`src/rtl/dmem_access_unit.sv`:
```
// ============================================================================
// dmem_access_unit
// ----------------------------------------------------------------------------
// Load/store unit between the execute stage and the dmem port of the 2R1W RAM.
// Takes one byte/half/word/dword request per handshake. Drives an 8-byte-aligned
// RAM address, a bit-granular write mask and lane-shifted write data. Returns
// load data extracted from the RAM word and sign- or zero-extended.
//
// Optional feature macro: DMEM_SPLIT_EN
//   defined   : an access crossing an 8-byte boundary runs as two RAM beats.
//   undefined : the second beat is not built, and a crossing access returns
//               resp_err=1 without touching the RAM.
//
// Ports
//   clk, rst_n        clock, synchronous active-low reset
//   req_valid/ready   request handshake (ready only while idle)
//   req_addr          byte address
//   req_wen           1=store, 0=load
//   req_size          0=B 1=H 2=W 3=D
//   req_unsigned      loads zero-extend when 1
//   req_wdata         right-justified store data
//   resp_valid/ready  response handshake
//   resp_rdata        extended load data (0 for stores and errors)
//   resp_err          out-of-window, or crossing access without split support
//   dmem_en/addr/wen  RAM strobe, aligned address, write enable
//   dmem_wdata/wmask  lane-aligned write data, 8 mask bits per enabled byte
//   dmem_rdata        combinational RAM read data for dmem_addr
// ============================================================================
module dmem_access_unit #(
    parameter logic [63:0] MEM_BASE = 64'h0000_0000_8000_0000,
    parameter logic [63:0] MEM_SIZE = 64'h0000_0000_0800_0000
) (
    input  logic        clk,
    input  logic        rst_n,
    input  logic        req_valid,
    output logic        req_ready,
    input  logic [63:0] req_addr,
    input  logic        req_wen,
    input  logic [1:0]  req_size,
    input  logic        req_unsigned,
    input  logic [63:0] req_wdata,
    output logic        resp_valid,
    input  logic        resp_ready,
    output logic [63:0] resp_rdata,
    output logic        resp_err,
    output logic        dmem_en,
    output logic [63:0] dmem_addr,
    output logic        dmem_wen,
    output logic [63:0] dmem_wdata,
    output logic [63:0] dmem_wmask,
    input  logic [63:0] dmem_rdata
);

    localparam logic [1:0] ST_IDLE  = 2'd0;
    localparam logic [1:0] ST_BEAT0 = 2'd1;
    localparam logic [1:0] ST_BEAT1 = 2'd2;
    localparam logic [1:0] ST_RESP  = 2'd3;

    // Bit mask for the byte lanes touched in one beat. The access occupies
    // lanes off..off+n-1 of a 16-lane window; 'upper' picks the second beat.
    function automatic logic [63:0] lane_mask(input logic [2:0] off,
                                              input logic [1:0] size,
                                              input logic       upper);
        logic [7:0]  n_mask;
        logic [15:0] lanes;
        logic [7:0]  sel;
        case (size)
            2'd0:    n_mask = 8'h01;
            2'd1:    n_mask = 8'h03;
            2'd2:    n_mask = 8'h0F;
            default: n_mask = 8'hFF;
        endcase
        lanes = {8'h00, n_mask} << off;
        sel   = upper ? lanes[15:8] : lanes[7:0];
        for (int i = 0; i < 8; i++) begin
            lane_mask[8*i +: 8] = {8{sel[i]}};
        end
    endfunction

    // Realign {hi,lo} so the addressed byte sits at bit 0, then extend to 64 bits.
    // A zero offset would make the hi shift 64, so that case is forced to 0.
    function automatic logic [63:0] extend_load(input logic [63:0] lo,
                                                input logic [63:0] hi,
                                                input logic [2:0]  off,
                                                input logic [1:0]  size,
                                                input logic        uns);
        logic [6:0]  sh;
        logic [63:0] raw;
        sh  = {1'b0, off, 3'b000};
        raw = (lo >> sh) | ((sh == 7'd0) ? 64'h0 : (hi << (7'd64 - sh)));
        case (size)
            2'd0:    extend_load = uns ? {56'h0, raw[7:0]}  : {{56{raw[7]}},  raw[7:0]};
            2'd1:    extend_load = uns ? {48'h0, raw[15:0]} : {{48{raw[15]}}, raw[15:0]};
            2'd2:    extend_load = uns ? {32'h0, raw[31:0]} : {{32{raw[31]}}, raw[31:0]};
            default: extend_load = raw;
        endcase
    endfunction

    logic [1:0]  state_q, state_d;
    logic [2:0]  off_q, off_d;
    logic [1:0]  size_q, size_d;
    logic        wen_q, wen_d;
    logic        uns_q, uns_d;
`ifdef DMEM_SPLIT_EN
    logic        cross_q, cross_d;
    logic [63:0] wdata_q, wdata_d;
    logic [63:0] lo_q, lo_d;
`endif
    logic        req_ready_q, req_ready_d;
    logic        resp_valid_q, resp_valid_d;
    logic        resp_err_q, resp_err_d;
    logic [63:0] resp_rdata_q, resp_rdata_d;
    logic        dmem_en_q, dmem_en_d;
    logic [63:0] dmem_addr_q, dmem_addr_d;
    logic        dmem_wen_q, dmem_wen_d;
    logic [63:0] dmem_wdata_q, dmem_wdata_d;
    logic [63:0] dmem_wmask_q, dmem_wmask_d;

    logic [3:0]  nbytes_s;
    logic [3:0]  end_off_s;
    logic        cross_s;
    logic [64:0] end_addr_s;
    logic [64:0] limit_s;
    logic        req_err_s;

    // Decode the incoming request: size in bytes, boundary crossing, window check.
    always_comb begin
        nbytes_s   = 4'd1 << req_size;
        end_off_s  = {1'b0, req_addr[2:0]} + nbytes_s;
        cross_s    = (end_off_s > 4'd8);
        // 65-bit sums so an address near 2^64 cannot wrap back into the window.
        end_addr_s = {1'b0, req_addr} + {61'd0, nbytes_s};
        limit_s    = {1'b0, MEM_BASE} + {1'b0, MEM_SIZE};
`ifdef DMEM_SPLIT_EN
        req_err_s  = (req_addr < MEM_BASE) || (end_addr_s > limit_s);
`else
        req_err_s  = (req_addr < MEM_BASE) || (end_addr_s > limit_s) || cross_s;
`endif
    end

    // Next-state and next-output logic; every output is registered from here.
    always_comb begin
        state_d      = state_q;
        off_d        = off_q;
        size_d       = size_q;
        wen_d        = wen_q;
        uns_d        = uns_q;
`ifdef DMEM_SPLIT_EN
        cross_d      = cross_q;
        wdata_d      = wdata_q;
        lo_d         = lo_q;
`endif
        req_ready_d  = req_ready_q;
        resp_valid_d = resp_valid_q;
        resp_err_d   = resp_err_q;
        resp_rdata_d = resp_rdata_q;
        // RAM port idles at zero unless the next state is a beat.
        dmem_en_d    = 1'b0;
        dmem_addr_d  = 64'h0;
        dmem_wen_d   = 1'b0;
        dmem_wdata_d = 64'h0;
        dmem_wmask_d = 64'h0;
        case (state_q)
            ST_IDLE: begin
                if (req_valid && req_ready_q) begin
                    off_d       = req_addr[2:0];
                    size_d      = req_size;
                    wen_d       = req_wen;
                    uns_d       = req_unsigned;
`ifdef DMEM_SPLIT_EN
                    cross_d     = cross_s;
                    wdata_d     = req_wdata;
`endif
                    req_ready_d = 1'b0;
                    if (req_err_s) begin
                        state_d      = ST_RESP;
                        resp_valid_d = 1'b1;
                        resp_err_d   = 1'b1;
                        resp_rdata_d = 64'h0;
                    end else begin
                        state_d      = ST_BEAT0;
                        dmem_en_d    = 1'b1;
                        dmem_addr_d  = {req_addr[63:3], 3'b000};
                        dmem_wen_d   = req_wen;
                        dmem_wdata_d = req_wdata << {req_addr[2:0], 3'b000};
                        dmem_wmask_d = lane_mask(req_addr[2:0], req_size, 1'b0);
                    end
                end else begin
                    state_d = ST_IDLE;
                end
            end
            ST_BEAT0: begin
`ifdef DMEM_SPLIT_EN
                if (cross_q) begin
                    state_d      = ST_BEAT1;
                    lo_d         = dmem_rdata;
                    dmem_en_d    = 1'b1;
                    dmem_addr_d  = dmem_addr_q + 64'd8;
                    dmem_wen_d   = wen_q;
                    // Bytes that spilled past lane 7 land at the bottom of the next word.
                    dmem_wdata_d = wdata_q >> (7'd64 - {1'b0, off_q, 3'b000});
                    dmem_wmask_d = lane_mask(off_q, size_q, 1'b1);
                end else begin
                    state_d      = ST_RESP;
                    resp_valid_d = 1'b1;
                    resp_err_d   = 1'b0;
                    resp_rdata_d = wen_q ? 64'h0 : extend_load(dmem_rdata, 64'h0, off_q, size_q, uns_q);
                end
`else
                state_d      = ST_RESP;
                resp_valid_d = 1'b1;
                resp_err_d   = 1'b0;
                resp_rdata_d = wen_q ? 64'h0 : extend_load(dmem_rdata, 64'h0, off_q, size_q, uns_q);
`endif
            end
`ifdef DMEM_SPLIT_EN
            ST_BEAT1: begin
                state_d      = ST_RESP;
                resp_valid_d = 1'b1;
                resp_err_d   = 1'b0;
                resp_rdata_d = wen_q ? 64'h0 : extend_load(lo_q, dmem_rdata, off_q, size_q, uns_q);
            end
`endif
            ST_RESP: begin
                if (resp_ready) begin
                    state_d      = ST_IDLE;
                    req_ready_d  = 1'b1;
                    resp_valid_d = 1'b0;
                    resp_err_d   = 1'b0;
                    resp_rdata_d = 64'h0;
                end else begin
                    state_d = ST_RESP;
                end
            end
            default: begin
                // Unreachable encodings fall back to a clean idle.
                state_d      = ST_IDLE;
                req_ready_d  = 1'b1;
                resp_valid_d = 1'b0;
                resp_err_d   = 1'b0;
                resp_rdata_d = 64'h0;
            end
        endcase
    end

    // State and output registers with synchronous active-low reset.
    always_ff @(posedge clk) begin
        if (!rst_n) begin
            state_q      <= ST_IDLE;
            off_q        <= 3'd0;
            size_q       <= 2'd0;
            wen_q        <= 1'b0;
            uns_q        <= 1'b0;
`ifdef DMEM_SPLIT_EN
            cross_q      <= 1'b0;
            wdata_q      <= 64'h0;
            lo_q         <= 64'h0;
`endif
            req_ready_q  <= 1'b1;
            resp_valid_q <= 1'b0;
            resp_err_q   <= 1'b0;
            resp_rdata_q <= 64'h0;
            dmem_en_q    <= 1'b0;
            dmem_addr_q  <= 64'h0;
            dmem_wen_q   <= 1'b0;
            dmem_wdata_q <= 64'h0;
            dmem_wmask_q <= 64'h0;
        end else begin
            state_q      <= state_d;
            off_q        <= off_d;
            size_q       <= size_d;
            wen_q        <= wen_d;
            uns_q        <= uns_d;
`ifdef DMEM_SPLIT_EN
            cross_q      <= cross_d;
            wdata_q      <= wdata_d;
            lo_q         <= lo_d;
`endif
            req_ready_q  <= req_ready_d;
            resp_valid_q <= resp_valid_d;
            resp_err_q   <= resp_err_d;
            resp_rdata_q <= resp_rdata_d;
            dmem_en_q    <= dmem_en_d;
            dmem_addr_q  <= dmem_addr_d;
            dmem_wen_q   <= dmem_wen_d;
            dmem_wdata_q <= dmem_wdata_d;
            dmem_wmask_q <= dmem_wmask_d;
        end
    end

    assign req_ready  = req_ready_q;
    assign resp_valid = resp_valid_q;
    assign resp_err   = resp_err_q;
    assign resp_rdata = resp_rdata_q;
    assign dmem_en    = dmem_en_q;
    assign dmem_addr  = dmem_addr_q;
    assign dmem_wen   = dmem_wen_q;
    assign dmem_wdata = dmem_wdata_q;
    assign dmem_wmask = dmem_wmask_q;

endmodule

```
`config.mk`:
```
export PLATFORM = ihp-sg13g2
export DESIGN_NAME = dmem_access_unit
export DESIGN_NICKNAME = d
export VERILOG_FILES = /design/src/rtl/dmem_access_unit.sv
export SDC_FILE = /design/constraint.sdc
export NUM_CORES = 1
export LEC_CHECK = 0
export BUFFER_PORTS_ARGS = -buffer_cell sg13g2_buf_2
export CAP_MARGIN = 0
export CORE_MARGIN = 35
export CORE_UTILIZATION = 40
export DETAILED_ROUTE_END_ITERATION = 10
export MAX_ROUTING_LAYER = Metal4
export PLACE_DENSITY = 0.74
export SYNTH_ARGS = -nofsm -noshare
export SYNTH_HDL_FRONTEND = slang
export SYNTH_SLANG_ARGS = --single-unit
export TNS_END_PERCENT = 100
```
`constraint.sdc`:
```
create_clock -name clk -period 3.1 [get_ports clk]
set_clock_uncertainty 0.15 [all_clocks]
set_input_delay 0.465 -clock clk [delete_from_list [all_inputs] [get_ports clk]]
set_output_delay 0.465 -clock clk [all_outputs]
set_load 0.005 [all_outputs]
```
# ---- After elaboration in Yosys (flattened, before gate mapping)
# Index checks and enable logic that the tools add are counted.
dict set report word_totals {
  reg_bits 263
  elab_cells 79
}
dict set report classes {
  add_sub_neg 3
  order_cmp 3
  eq_ne 9
  n_shift 5
  n_mux 27
  bitwise_logic 5
  reduce_logical 12
}
# operator n
set ops {}
lappend ops {{$mux W64} 8}
lappend ops {{$pmux W64 S3} 2}
lappend ops {{$add A64 B4 Y65} 1}
lappend ops {{$gt A65 B32 Y1 const B} 1}
lappend ops {{$lt A64 B32 Y1 const B} 1}
lappend ops {{$or A64 B64 Y64} 1}
lappend ops {{$shl A1 B7 Y64 const A} 1}
lappend ops {{$shl A64 B6 Y64} 1}
lappend ops {{$shr A64 B6 Y64} 1}
lappend ops {{$mux W8} 3}
lappend ops {{$pmux W8 S3} 1}
lappend ops {{$reduce_and A3 Y1} 3}
lappend ops {{$shl A8 B3 Y8} 1}
lappend ops {{$sub A7 B6 Y7 const A} 1}
lappend ops {{$eq A2 B1 Y1 const B} 3}
lappend ops {{$eq A2 B2 Y1 const B} 3}
lappend ops {{$logic_not A2 Y1} 3}
lappend ops {{$mux W1} 6}
lappend ops {{$mux W2} 3}
lappend ops {{$ne A2 B2 Y1 const B} 3}
lappend ops {{$pmux W1 S3} 2}
lappend ops {{$pmux W2 S3} 1}
lappend ops {{$add A3 B4 Y4} 1}
lappend ops {{$gt A4 B4 Y1 const B} 1}
lappend ops {{other kinds (8)} 12}

# ---- Depth between registers and ports, before layout
# Gate-level depths: netlist of the first run.
dict set report logic_depth {
  word_depth 9
  depth_mapped 15
  depth_no_buf 10
}

# ---- Least setup slack after synthesis of the first run
# No wires, ideal clock.
dict set report synth_path {
  path_kind {input port to flip-flop}
  start {input port req_addr[27]}
  end {register dmem_wmask_q[47], in the netlist dmem_wmask[47]}
  setup_time_ps 135
  arrival_ps 2193
  required_ps 2815
  setup_slack_ps 622
  stages 13
  cell_sequence {buf_8 nand4_1 nor4_2 and4_1 buf_2 nand4_1 a221oi_1 nand2_1 nor4_2 nand3_1 buf_4 buf_8 nor4_2}
}
dict set report synth_between {
  elab_chain_len 5
}
# element line_no
set synth_lines {}
lappend synth_lines {{from (decl)} 37} ;# input logic [63:0] req_addr,
lappend synth_lines {{$add A64 B4 Y65} 132} ;# end_addr_s = {1'b0, req_addr} + {61'd0, nbytes_s};
lappend synth_lines {{$gt A65 B32 Y1} 137} ;# req_err_s = (req_addr < MEM_BASE) || (end_addr_s > limit_s) || cross_s;
lappend synth_lines {{$logic_or A1 B1 Y1 (*) (2 in a row)} 137}
lappend synth_lines {{$reduce_or A4 Y1 (no source line) (*)} -}
lappend synth_lines {{to (signal assigned)} 287} ;# dmem_wmask_q <= dmem_wmask_d;
lappend synth_lines {{to (decl)} 117} ;# logic [63:0] dmem_wmask_q, dmem_wmask_d;
# Mark *: on every way between the ends. The rest lies on a longest branch, timed or not.
# A chain may end at the register's enable or synchronous reset.

# ---- Final worst setup path of the first run
dict set report layout_path {
  start {input port req_addr[9]}
  end {register resp_rdata_q[47], in the netlist resp_rdata[47]}
}
dict set report layout_between {
  elab_chain_len 6
}
# element line_no
set layout_lines {}
lappend layout_lines {{$add A64 B4 Y65} 132}
lappend layout_lines {{$gt A65 B32 Y1} 137}
lappend layout_lines {{$logic_or A1 B1 Y1 (*) (2 in a row)} 137}
lappend layout_lines {{$ne A2 B2 Y1 (no source line) (*)} -}
lappend layout_lines {{$reduce_and A3 Y1 (no source line) (*)} -}
lappend layout_lines {{to (signal assigned)} 282} ;# resp_rdata_q <= resp_rdata_d;
lappend layout_lines {{to (decl)} 112} ;# logic [63:0] resp_rdata_q, resp_rdata_d;
# Marked as above.

==> metrics.md, run 1 <==
| Metric | Value |
|---|---|
| Status | finished clean |
| NumNets Final | about 2.2k |
| Final setup margin | about 0.22 ns |
| Mean area per synthesized cell | 17.3 um2 |
| # rows | between 60 and 70 |
| P_int | 0.00565 W |
| Max-fanout violation count | 0 |
| Period minus WS final | ~2.9 ns |
| Crit start category | input pin |
| Final hold vios | 0 |
| Setup tns final | 0 ns |
| RSZ-0062 raised after global routing | no |
| Via count | around 12k |
| Total GRT Usage | 13.3% |
| Initial antenna violation count | 0 |
| Hpwl dp | 62800 um |
| Drt wl/cell | roughly 36 um |
| Mapped Area | 0.0224 mm2 |
| Worst slew margin | 70.9% |
| Commonest non-fill, non-tap cell in the layout | buf_2 |
| Critical Path Fanout Max | 8 |
| VDD IR max | roughly 4.3 mV |
| Placer Congestion | between 0.8 and 0.9 |
| Die Ht | between 300 and 400 um |
| PortBufs | about 460 |
| Worst skew pair latency | slightly above 0.3 ns |
| Clock transition at path regs | roughly 0.03 ns |
| Core Area | 0.0546 mm2 |
| CTS max path bufs | 3 |
| Hold Buf Count CTS | 0 |
| Primary FF master, synth | dfrbpq_1 |
| Leak Pwr | around 1700 nW |
| Clk pwr share | between 30 and 40% |
| FF-to-FF setup slack | 0.80 ns |
| Post-placement cell area | 0.0279 mm2 |
| Final Setup Violations | 0 |
| CTS H-tree lvls | 2 |
| Synth unique cells | 37 |
| Slew Limit Fails | 0 |
| Die width | 307 um |
| Drt first-iter violations | about 670 |
| Combinational share of power | around an eighth |
| Worst Setup Path Type | in -> reg |
| CTS tree | done |
| Root Buffer | buf_8 |
| Grt ovf | 0 |
| Share of layout cells above drive strength 1 | 27.0% |
| Die area | around 0.094 mm2 |
| Routed WL | approximately 73000 um |
| Pin count of the biggest net entering global routing | 9 |
| Top Ports | around 460 |
| Sequential share of the synthesized area | between 40% and 50% |
| Pwr Total | about 0.0070 W |
| Worst Path Required | approximately 3.1 ns |
| Vias per inst | 5.78 |
| CTS buffer count | 32 |
| N_taps | 0 |
| Initial cell density of the core | between 40% and 50% |
| R2R cell count | 12 |
| Synth Instances | between 1k and 1.5k |
| Hold path depth | 2 |
| Fmax achieved | between 0.3 and 0.4 GHz |
| DRC | 0 |
| Switching share of total power | between 10% and 20% |
| Fin area | 0.0294 mm2 |
| Vias in the first global route | between 10k and 15k |
| Pre-CTS setup slack | -0.243 ns |
| CP arrival | roughly 2.9 ns |
| Max-cap violations | 0 |
| Hold Crit Class | reg -> reg |
| Reg power frac | around 55% |
| Ys Warns | 1 |
| First-pass GRT wire length | about 100000 um |
| Clock Sink Count | 211 |
| Slew @ Worst Pin | about 0.73 ns |
| Setup crit end kind | flop |
| Area grow syn2layout | 31.4% |
| Yosys reg bits | 211 |
| ANT nets after route | 0 |
| Switching pwr | 0.00133 W |
| Pre-antenna DRT Iters | 5 |
| Pwr dens | 237 mW/mm2 |
| Most frequent cells in the layout | buf_2, dfrbpq_1, tiehi |
| Period utilization | ~93% |
| N_diodes | 0 |
-- metal layers --
metal	vias to the layer above	part of all wire [%]	routed length (um)	track usage, %
Metal5	-	0	0	-
Metal4	0	3.0	2200	0.0897
Metal3	363	48	34800	16.6
Metal2	5356	49	35800	22.3
Metal1	5886	-	-	-
-- synth_stat cells (all sizes together), types with 27 or more instances --
cell    number  area [um2]
dfrbpq     211       10300
buf        167        1470
o21ai      151        1370
mux2        85        1540
inv         82         459
nand2       77         559
nor2        69         570
and2        60         544
a22oi       55         597
a21oi       53         481
mux4        48        1830
nor2b       36         327
nor3        34         367
and3        28         356
nand3       27         245
-- worst paths after layout --
kind,from,end
max reg2reg,off_q[1]$_SDFFE_PN0P_,resp_rdata[58]$_SDFFE_PN0P_
max,req_addr[9],resp_rdata[47]$_SDFFE_PN0P_
min,resp_valid$_SDFFE_PN0P_,resp_valid$_SDFFE_PN0P_
min reg2reg,resp_valid$_SDFFE_PN0P_,resp_valid$_SDFFE_PN0P_
-- kinds of logic after synthesis --
family / count (synthesis) / synth area share (%)
buffers and inverters: 249 / 8.59
XOR/XNOR: 6 / 0.389
AND/OR/NAND/NOR: 425 / 18.3
flip-flops: 211 / 46.1
AO/OA/AOI/OAI: 269 / 11.5
other: 2 / 0.0648
multiplexers: 133 / 15.0
-- critical path, stage by stage --
cell	delay, ns
buf_2	0.07
nand4_1	0.26
nor4_2	0.21
and4_1	0.27
nand4_1	0.19
a221oi_1	0.26
nand4_1	0.17
nor4_1	0.23
nor2b_2	0.17
buf_4	0.11
buf_1	0.14
buf_1	0.17
buf_1	0.10
o21ai_1	0.08
-- registers in the layout, summed over array words and instances, names as in the netlist --
register / cells
dmem_wdata: 64
resp_rdata: 64
dmem_addr: 61
dmem_wmask: 8
off_q: 3
size_q: 2
state_q: 2
dmem_en: 1
dmem_wen: 1
req_ready: 1
resp_err: 1
resp_valid: 1
uns_q: 1
wen_q: 1
-- final cells by class --
type,count,area (um2)
sequential,211,10300
tie,250,1810
fill,3066,25100
clock buffer,34,1430
inverter,82,459
timing repair buffer,599,5250
multi-input combinational,833,10200
-- through the flow --
step / hold slack (ns) / util, % / instances
after floorplan: 0.131 / - / 1543
after global placement: 0.137 / 51.1 / 1961
after detailed placement: 0.139 / 51.1 / 1964
after CTS: 0.137 / 53.8 / 1998
after global routing: 0.131 / 54.0 / 2009
final: 0.141 / 54.0 / 2009
-- timing repair --
action | CTS | global route
setup buffers | 0 | 11
resized for setup | 0 | 2
endpoints found under the setup margin | 0 | 14
-- power groups by stage --
stage,clock network (W),logic (W),registers [W]
after detailed placement,0,0.000870,0.00385
after global placement,0,0.000856,0.00385
after global routing,0.00239,0.000967,0.00383
after floorplan,0,0.000518,0.00385
final,0.00227,0.000896,0.00382
after CTS,0.00230,0.000875,0.00382
Power figures use the tool's default switching activity.
==> run 2, diff against run 1 <==
- CORE_ASPECT_RATIO: not set -> 1.2
- SKIP_CTS_REPAIR_TIMING: not set -> 1
==> run 2 against run 1 <==
Net effect: register-to-register slack worse by 0.15 ns; global-route usage rose by 0.068 points; total power hardly changed; via count is 2.7% higher; fmax up 4.5%; first-iteration DRC count increased by 33%; count of clock-buffer cells in the layout is the same; die area rose by 0.15%; sequential share of layout area rose by 0.23 points; worst setup slack improved by 0.12 ns; sequential power about the same.
==> metrics.md, run 2 (synthesis gave the netlist of run 1 again) <==
| Metric | Value |
|---|---|
| Via count | around 12k |
| Wire length on Metal3 | 34600 um |
| DRC | 0 |
| # rows | 67 |
| Worst slew margin | between 70% and 80% |
| Drt first-iter violations | 888 |
| Worst skew pair latency | between 0.3 and 0.4 ns |
| Final hold vios | 0 |
| Placer Congestion | approximately 0.81 |
| Vias in the first global route | roughly 12k |
| Worst Path Required | around 3.1 ns |
| Min Hold Slack | about 0.15 ns |
| Setup crit end kind | flop |
| Max-fanout violation count | 0 |
| Max incr delay on CP | around 0.3 ns |
| Placed cell count | about 2k |
| Worst Setup Path Type | in -> reg |
| Slew @ Worst Pin | around 0.62 ns |
| Clock transition at path regs | about 0.03 ns |
| Total GRT Usage | 13.3% |
| Critical path, cell by cell | buf_2, nand4_1, nor4_2, and4_1, nand4_1, a221oi_1, nand2_1, nor4_2, nand3_1, buf_2, buf_1, a21oi_1 |
| Fin cells | between 1.5k and 2k |
| Period utilization | 88.9% |
| N_diodes | 0 |
| Critical Path Fanout Max | 8 |
| First-pass GRT wire length | roughly 100000 um |
| NumNets Final | between 2k and 2.5k |
| Pre-antenna DRT Iters | 5 |
| Clock Sink Count | about 210 |
| Top Ports | between 400 and 500 |
| Crit start category | input pin |
| Pwr Total | approximately 0.0070 W |
| Fmax achieved | roughly 0.36 GHz |
| Period minus WS final | 2.76 ns |
| Top routing layer used | Metal4 |
| Die width | around 290 um |
| CTS H-tree lvls | 2 |
| CTS tree | done |
| VDD IR max | between 4 and 5 mV |
| Root Buffer | buf_8 |
| Commonest non-fill, non-tap cell in the layout | buf_2 |
| Pin count of the biggest net entering global routing | 9 |
| Routed Metal2 length | roughly 35000 um |
| Slew Limit Fails | 0 |
| CTS buffer count | 32 |
| Metal4 wire len | between 3000 and 4000 um |
| Core Area | 0.0547 mm2 |
| FILL cells | between 3k and 4k |
| Delay-heaviest family, CP | simple AND/OR/NAND/NOR gates |
| Share of layout cells above drive strength 1 | between 20% and 30% |
| Initial cell density of the core | a little over 40% |
| Leak Pwr | 1760 nW |
| Most frequent cells in the layout | buf_2, dfrbpq_1, tiehi |
| Routed WL | between 70000 and 80000 um |
| WP buf/inv | 3 |
| Die area | roughly 0.094 mm2 |
| Initial antenna violation count | 0 |
| ANT nets after route | 0 |
| Drt wl/cell | roughly 37 um |
| Grt ovf | 0 |
| Die Ht | ~330 um |
| Hold Crit Class | reg -> reg |
| Hpwl dp | around 63000 um |
| Final Setup Violations | 0 |
| CTS max path bufs | 3 |
| Area grow syn2layout | 30.5% |
| Max-cap violations | 0 |
| Setup tns final | 0 ns |
| Pwr dens | about 240 mW/mm2 |
| CP max stage cell | nor4_2 |
| Status | finished clean |
| PortBufs | roughly 460 |
| N_taps | 0 |
| CP arrival | 2.78 ns |
| Vias per inst | ~6.0 |
| RSZ-0062 raised after global routing | no |
[run 2: cell types whose count changed in the layout (fill, tap and decap cells not counted)]
cell	before	now
buf_1	129	108
buf_2	461	463
buf_4	9	6
nor2b_1	35	36
nor2b_2	1	0
nor4_1	15	16
nor4_2	9	8
[run 2: through the flow]
stage / util (%) / setup slack (ns) / area [um2]
finish: 53.5 / 0.343 / 29300
global route: 53.5 / 0.172 / 29300
CTS: 53.5 / 0.396 / 29300
detailed placement: 50.9 / 0.0739 / 27800
global placement: 50.9 / 0.128 / 27800
floorplan: - / 0.622 / 24200
[run 2: where the power goes]
part / switching (W) / total, W / internal, W
Sequential: 0.0000329 / 0.00382 / 0.00379
Clock: 0.000805 / 0.00228 / 0.00147
Combinational: 0.000500 / 0.000884 / 0.000384
[run 2: area by class of cell]
class                      instances  area (um2)  area share [%]
tie                              250        1810            6.20
inverter                          82         459            1.57
multi-input combinational        833       10100            34.7
sequential                       211       10300            35.3
timing repair buffer             577        5070            17.3
clock buffer                      34        1430            4.90
[run 2: routing by layer]
layer	vias to the layer above	GRT usage, %
Metal2	5538	22.7
Metal3	540	16.2
Metal4	0	0.335
Metal1	5841	-
Metal5	-	-
[run 2: worst paths after layout]
check                             start                     endpoint  slack [ns]  cells after the start
max                        req_addr[20]    dmem_wdata[58]$_SDFF_PP0_        0.34                     12
min          resp_rdata[7]$_SDFFE_PN0P_   resp_rdata[7]$_SDFFE_PN0P_        0.15                      2
max reg2reg       off_q[0]$_SDFFE_PN0P_  resp_rdata[41]$_SDFFE_PN0P_        0.65                     10
min reg2reg  resp_rdata[7]$_SDFFE_PN0P_   resp_rdata[7]$_SDFFE_PN0P_        0.15                      2
[run 2: worst min-delay path, stage by stage (launching register included)]
cell	delay [ns]
dfrbpq_1	0.17
inv_1	0.04
o21ai_1	0.05
==> run 3, diff against run 2 <==
- PLACE_DENSITY: 0.74 -> 0.65
==> run 3 against run 2 <==
Net effect: final cell count up 0.40%; combinational power down 0.5%; sequential power about the same; flip-flop and latch count unchanged; die area unchanged.
==> metrics.md, run 3 (synthesis gave the netlist of run 1 again) <==
| Metric | Value |
|---|---|
| Worst Path Required | ~3.1 ns |
| N_diodes | 0 |
| Leak Pwr | 1740 nW |
| Die width | 286 um |
| RSZ-0062 raised after global routing | no |
| N_taps | 0 |
| Placer Congestion | 0.797 |
| Share of layout cells above drive strength 1 | 26.9% |
| Worst skew pair latency | 0.31 ns |
| Area grow syn2layout | 30.8% |
| Setup crit end kind | flop |
| CP arrival | roughly 2.8 ns |
| Final hold vios | 0 |
| Worst slew margin | about three quarters |
| CTS H-tree lvls | 2 |
| Total GRT Usage | approximately an eighth |
| Initial antenna violation count | 0 |
| Slew @ Worst Pin | approximately 0.65 ns |
| CTS tree | done |
| Commonest non-fill, non-tap cell in the layout | buf_2 |
| Clock transition at path regs | around 0.030 ns |
| NumNets Final | 2195 |
| Vias in the first global route | 12.0k |
| Max-cap violations | 0 |
| CTS buffer count | 32 |
| Post-placement cell area | 0.0279 mm2 |
| Grt ovf | 0 |
| CTS max path bufs | 3 |
| Via count | roughly 12k |
| PortBufs | approximately 460 |
| Final Setup Violations | 0 |
| P_int | approximately 0.0056 W |
| Initial cell density of the core | between 40% and 50% |
| Hpwl dp | 61900 um |
| Vias per inst | approximately 5.8 |
| Period utilization | between 80% and 90% |
| Critical Path Fanout Max | 8 |
| Die Ht | between 300 and 400 um |
| First-pass GRT wire length | ~100000 um |
| Switching pwr | around 0.0013 W |
| Die area | roughly 0.094 mm2 |
| Pin count of the biggest net entering global routing | 9 |
| Most frequent cells in the layout | buf_2, dfrbpq_1, tiehi |
| DRC | 0 |
| Setup tns final | 0 ns |
| Clk pwr share | between 30% and 40% |
| Max-fanout violation count | 0 |
| Period minus WS final | between 2 and 3 ns |
| Top Ports | 461 |
| ANT nets after route | 0 |
| Pwr dens | approximately 240 mW/mm2 |
| Drt first-iter violations | between 700 and 800 |
| Crit start category | input pin |
| Routed WL | 71900 um |
| VDD IR max | about 3.5 mV |
| Fin area | a little under 0.03 mm2 |
| Status | finished clean |
| Clock Sink Count | approximately 210 |
| Worst Setup Path Type | in -> reg |
| Core Area | around 0.055 mm2 |
| Reg power frac | a little over half |
| Root Buffer | buf_8 |
| Fmax achieved | approximately 0.36 GHz |
| Slew Limit Fails | 0 |
| Hold Crit Class | reg -> reg |
| Pre-antenna DRT Iters | 5 |
| Switching share of total power | about a fifth |
| # rows | 67 |
| Combinational share of power | 12.6% |
| Drt wl/cell | 36.0 um |
-- run 3: power groups by stage --
stage / logic, W / clock network (W) / registers [W]
6_report: 0.000880 / 0.00228 / 0.00382
5_1_grt: 0.000958 / 0.00243 / 0.00383
3_5_place_dp: 0.000864 / 0 / 0.00385
4_1_cts: 0.000869 / 0.00232 / 0.00382
2_1_floorplan: 0.000518 / 0 / 0.00385
3_3_place_gp: 0.000858 / 0 / 0.00385
-- run 3: worst paths after layout --
path	from	to	slack, ns	depth (start not counted)
setup / recovery	req_size[0]	dmem_wdata[21]$_SDFF_PP0_	0.36	14
hold / removal	resp_rdata[44]$_SDFFE_PN0P_	resp_rdata[44]$_SDFFE_PN0P_	0.14	2
setup reg to reg	off_q[0]$_SDFFE_PN0P_	resp_rdata[34]$_SDFFE_PN0P_	0.72	12
hold reg to reg	resp_rdata[44]$_SDFFE_PN0P_	resp_rdata[44]$_SDFFE_PN0P_	0.14	2
-- run 3: layer usage --
metal	GRT usage [%]	up-vias	routed length, um
Metal5	-	-	0
Metal4	0.294	0	2520
Metal3	16.4	319	34300
Metal2	22.4	5402	35100
Metal1	-	5851	-
-- run 3: area by class of cell --
type	count	area (um2)
timing repair buffer	585	5140
multi-input combinational	833	10100
fill	3139	25400
clock buffer	34	1430
sequential	211	10300
inverter	82	459
tie	250	1810
-- run 3: stage by stage --
step	utilization (%)	hold WS, ns	worst slack [ns]	power [W]	cells
4_1_cts	53.6	0.143	0.380	0.00701	1995
3_3_place_gp	51.0	0.138	0.143	0.00471	1961
2_1_floorplan	-	0.131	0.622	0.00436	1543
3_5_place_dp	51.0	0.140	0.0549	0.00472	1961
5_1_grt	53.6	0.138	0.188	0.00721	1995
6_report	53.6	0.145	0.356	0.00698	1995
-- run 3: critical path, cell delays in order --
cell and delay, ns:
buf_2 0.10, o21ai_1 0.11, a221oi_1 0.19, buf_1 0.19, and4_1 0.26, nand4_1 0.14
a221oi_1 0.23, nand2_1 0.11, nor4_2 0.17, nand3_1 0.26, buf_1 0.20, buf_8 0.12
buf_2 0.12, nor3_2 0.09
